`src/rtl/sign_restore.sv`:
```
// Sign-restoration stage: queues the sign of each signed sample and re-applies it,
// with saturation, to the matching unsigned magnitude when it returns.
module sign_restore #(
  parameter int WIDTH = 12,
  parameter int DEPTH = 8
) (
  input  logic                     clk,
  input  logic                     rst_n,
  input  logic                     sgn_valid,
  input  logic [WIDTH-1:0]         sgn_in,
  output logic                     sgn_ready,
  input  logic                     mag_valid,
  input  logic [WIDTH-1:0]         mag_in,
  output logic                     mag_ready,
  output logic                     out_valid,
  output logic [WIDTH-1:0]         out_data,
  output logic                     out_sat,
  output logic [$clog2(DEPTH):0]   count,
  input  logic                     clr_err,
  output logic                     overflow,
  output logic                     underflow
);

  localparam int AW = $clog2(DEPTH);
  localparam logic [AW:0]      FULL_CNT = (AW+1)'(DEPTH);
  localparam logic [AW:0]      CNT_ONE  = (AW+1)'(1);
  localparam logic [AW-1:0]    PTR_ONE  = AW'(1);
  localparam logic [WIDTH-1:0] DATA_ONE = WIDTH'(1);
  localparam logic [WIDTH-1:0] MAX_POS  = {1'b0, {(WIDTH-1){1'b1}}};
  localparam logic [WIDTH-1:0] MIN_NEG  = {1'b1, {(WIDTH-1){1'b0}}};

  logic          sign_mem [DEPTH];
  logic [AW-1:0] wr_ptr;
  logic [AW-1:0] rd_ptr;
  logic          push;
  logic          pop;
  logic          pop_sign;
  logic [WIDTH-1:0] res_data;
  logic          res_sat;

  assign sgn_ready = (count != FULL_CNT);
  assign mag_ready = (count != '0);
  assign push      = sgn_valid && sgn_ready;
  assign pop       = mag_valid && mag_ready;

  // Sign storage carries no reset; only entries between the pointers are meaningful.
  always_ff @(posedge clk) begin
    if (push) begin
      sign_mem[wr_ptr] <= sgn_in[WIDTH-1];
    end
  end

  always_ff @(posedge clk or negedge rst_n) begin
    if (!rst_n) begin
      wr_ptr <= '0;
      rd_ptr <= '0;
      count  <= '0;
    end else begin
      if (push) wr_ptr <= wr_ptr + PTR_ONE;
      if (pop)  rd_ptr <= rd_ptr + PTR_ONE;
      case ({push, pop})
        2'b10:   count <= count + CNT_ONE;
        2'b01:   count <= count - CNT_ONE;
        default: count <= count;
      endcase
    end
  end

  // Negative results may reach MIN_NEG exactly; positive ones stop at MAX_POS.
  always_comb begin
    pop_sign = sign_mem[rd_ptr];
    res_data = mag_in;
    res_sat  = 1'b0;
    if (!pop_sign) begin
      if (mag_in > MAX_POS) begin
        res_data = MAX_POS;
        res_sat  = 1'b1;
      end
    end else if (mag_in > MIN_NEG) begin
      res_data = MIN_NEG;
      res_sat  = 1'b1;
    end else begin
      res_data = ~mag_in + DATA_ONE;
    end
  end

  always_ff @(posedge clk or negedge rst_n) begin
    if (!rst_n) begin
      out_valid <= 1'b0;
      out_data  <= '0;
      out_sat   <= 1'b0;
    end else begin
      out_valid <= pop;
      if (pop) begin
        out_data <= res_data;
        out_sat  <= res_sat;
      end
    end
  end

  // A fresh error in the same cycle as clr_err keeps the flag set.
  always_ff @(posedge clk or negedge rst_n) begin
    if (!rst_n) begin
      overflow  <= 1'b0;
      underflow <= 1'b0;
    end else begin
      if (sgn_valid && !sgn_ready) overflow <= 1'b1;
      else if (clr_err)            overflow <= 1'b0;
      if (mag_valid && !mag_ready) underflow <= 1'b1;
      else if (clr_err)            underflow <= 1'b0;
    end
  end

endmodule

```
`config.mk`:
```
export PLATFORM = ihp-sg13g2
export DESIGN_NAME = sign_restore
export DESIGN_NICKNAME = d
export VERILOG_FILES = /design/src/rtl/sign_restore.sv
export SDC_FILE = /design/constraint.sdc
export NUM_CORES = 1
export LEC_CHECK = 0
export ABC_CLOCK_PERIOD_IN_PS = 2980
export BUFFER_PORTS_ARGS = -buffer_cell sg13g2_buf_1
export CORE_AREA = 20 20 97 100
export DETAILED_ROUTE_END_ITERATION = 10
export DIE_AREA = 0 0 117 120
export PLACE_DENSITY = 0.89
export SYNTH_ARGS = -nofsm -noshare
export SYNTH_HDL_FRONTEND = slang
export SYNTH_SLANG_ARGS = --single-unit
```
`constraint.sdc`:
```
create_clock -name clk -period 2.98 [get_ports clk]
set_clock_uncertainty 0.1 [all_clocks]
set_input_delay 0.596 -clock clk [delete_from_list [all_inputs] [get_ports clk]]
set_output_delay 0.596 -clock clk [all_outputs]
set_load 0.02 [all_outputs]
```
==> impl_metrics.tcl <==
set metrics [dict create \
    tap_cells 0 \
    setup_viol 0 \
    dieArea_um2 14000 \
    dr_total_vias 1482 \
    grt-ovfl-total 0 \
    swShare_pct 29.9 \
    p_int_uw 1300 \
    cap_violations 0 \
    postSynthAreaPerCell_um2 17.8 \
    diodes 0 \
    synthTopCellsByCount "34 x dfrbpq_1, 21 x nand2_1, 17 x o21ai_1" \
    track_usage_pct 6.31 \
    finalPower_uw 1860 \
    cp_max_fo 7 \
    hold_viol_final 0 \
    nNetsFinal 279 \
    crit_chain "buf_1 > nor4_2 > inv_1 > buf_1" \
    r2r_slack_ps 1480 \
    pwr_density_cell_nw_per_um2 487 \
    worst-setup-path-type "reg2out" \
    final_area_um2 3820 \
    grt_pass1_vias 1493 \
    critPathMaxStageDelay_ps 200 \
    cts-buffers-inserted 9 \
    tightest_slew_ps 241 \
    fin_ws_ps 1340 \
    clk_pin_slew_ps 40 \
    clock_latency_ps 230 \
    required_ps 2280 \
    min_from "out_data[3]" \
    area_delta_synth_final_pct 14.2 \
    clkPwrFrac_pct 12.3 \
    finalWirelength_um 5870 \
    synth-main-ff-cell "dfrbpq_1" \
    synth_area_leader_cell "dfrbpq_1" \
    die_y_um 120 \
    leakage_uw 0.144 \
    timing.fmax_ghz 0.609 \
    tritoncts "done" \
    fin_crit_sh_pct 55.1 \
    ys_ff_latch 34 \
    worstPathArrival_ps 950 \
    dr.pass1.iters 4 \
    rows 20 \
    status "completed" \
    postCtsHoldBufs 0 \
    ys_top_cells_by_area "dfrbpq_1 50%, mux2_1 4.9%, xnor2_1 4.8%" \
    slew_violations 0 \
    place_ws_ps 1220 \
    synth.most_common_cell "dfrbpq_1" \
    ys_warn_count 1 \
    antenna_found_initial 0 \
    netSwitchingPower_uw 556 \
    initial_core_util_pct 57.6 \
    clockBufferDepth 2 \
    p_seq_share_pct 55.1 \
    postRouteAntennaNets 0 \
    hpwl_um 4560 \
    port_buffers 39 \
    rsz0062_at_grt "false" \
    netlist.area_leader.share_pct 49.8 \
    min_period_ps 1640 \
    drv_fanout 0 \
    coreArea_um2 5810 \
    finalWeightedCongestion 0.535 \
    worstReg2RegEnd "out_data[6]" \
    reg2reg_from "count[0]" \
    whs_path_depth 2 \
    cts_setup_buffers 0 \
    cts.sinks 34 \
    ys_types 31 \
    hold_path_class "reg2reg" \
    drtIter0Drc 85 \
    fp.dieW_um 117 \
    crit_slowest_cell "dfrbpq_1" \
    htree_levels 3 \
    drive_above_1_share_pct 6.30 \
    cts_resized 0 \
    worstHoldEndpoint "out_data[3]" \
    netlist_instances 188 \
    max-vdd-ir-drop_mv 3.77 \
    drc 0 \
    seq_area_frac_synth_pct 49.8 \
    slew_headroom_pct 90.4 \
    comb_power_share_pct 32.6 \
    r2r_cells 8 \
    grt_max_degree 9 \
    syn-cell-area_um2 3340 \
    grt_pass1_wl_um 9610 \
    fin_cells 254 \
    cts_root_buf "buf_4" \
    ios 51 \
    end_kind "output port" \
    dp.cells 239 \
    drt-wirelength-per-cell_um 23.1 \
    vias_per_cell 5.83 \
    crit_path_frequent_cell "buf_1" \
    place_area_um2 3660 \
    finalSetupTns_ps 0 \
    start_kind "flip-flop" \
]
cell families (layout without fill, tap and decap cells):
kind of cell	count (synthesis)	after routing	share of synthesized area, %
other	1	8	0.217
and+or+nand+nor	68	68	18.2
buffers and inverters	21	80	5.86
muxes	12	12	7.76
xor gates and xnor gates	13	13	5.64
AOI/OAI and AO/OA	39	39	12.5
DFF	34	34	49.8
worst max-delay path, delay by kind of cell (launching register included):
family	cells	cell delay [ps]
DFF	1	200
and+or+nand+nor	1	190
buffers and inverters	3	340
cell usage in the layout, fill, tap and decap left out, drive strengths merged, types with 3 or more instances in the layout:
cell type	instances
buf	62
dfrbpq	34
nand2	21
inv	18
o21ai	17
nor2	14
xnor2	11
mux2	10
a21o	8
tiehi	8
nand3	7
nor3	7
a21oi	6
a221oi	6
nor4	5
or2	4
nand2b	3
nand4	3
flip-flops by register name, indices dropped and copies added, names as in the netlist:
register	flops
count	4
out_data	12
sign_mem	8
out_valid	1
rd_ptr	3
wr_ptr	3
out_sat	1
overflow	1
underflow	1
how the worst max path moves through the flow:
stage	from	endpoint	slack [ps]
floorplan	mag_in[0]	out_data[6]	1510
global placement	mag_in[0]	out_data[6]	1250
detailed placement	mag_in[0]	out_data[8]	1220
CTS	count[0]	mag_ready	1320
global route	count[0]	mag_ready	1240
finish	count[0]	mag_ready	1340
layer usage:
| metal | wire, um | part of all wire (%) | vias up | global-route usage, % |
|---|---|---|---|---|
| Metal1 | - | - | 801 | - |
| Metal2 | 3040 | 52 | 646 | 16.8 |
| Metal3 | 2630 | 45 | 33 | 9.48 |
| Metal4 | 200 | 3.4 | 2 | 0 |
| Metal5 | 9 | 0.15 | - | 0 |
per-stage QoR:
step,util (%),hold slack [ps]
floorplan,-,178
global placement,63.0,170
detailed placement,63.0,176
CTS,65.8,188
global route,65.8,205
finish,65.8,184
power by group through the flow:
stage / Combinational (uW) / Sequential, uW / Clock (uW)
3_5_place_dp: 608 / 1040 / 0
5_1_grt: 674 / 1050 / 254
2_1_floorplan: 434 / 1070 / 0
4_1_cts: 614 / 1030 / 235
3_3_place_gp: 587 / 1030 / 0
6_report: 606 / 1030 / 229
cell type report:
cell class	count	area, um2
Clock inverter	6	32.7
Clock buffer	9	131
Sequential cell	34	1670
Multi-Input combinational cell	132	1480
Tie cell	8	58.1
Timing Repair Buffer	53	386
Inverter	12	70.8
Fill cell	285	1990
Note: power is estimated with default switching activity, not from simulation.
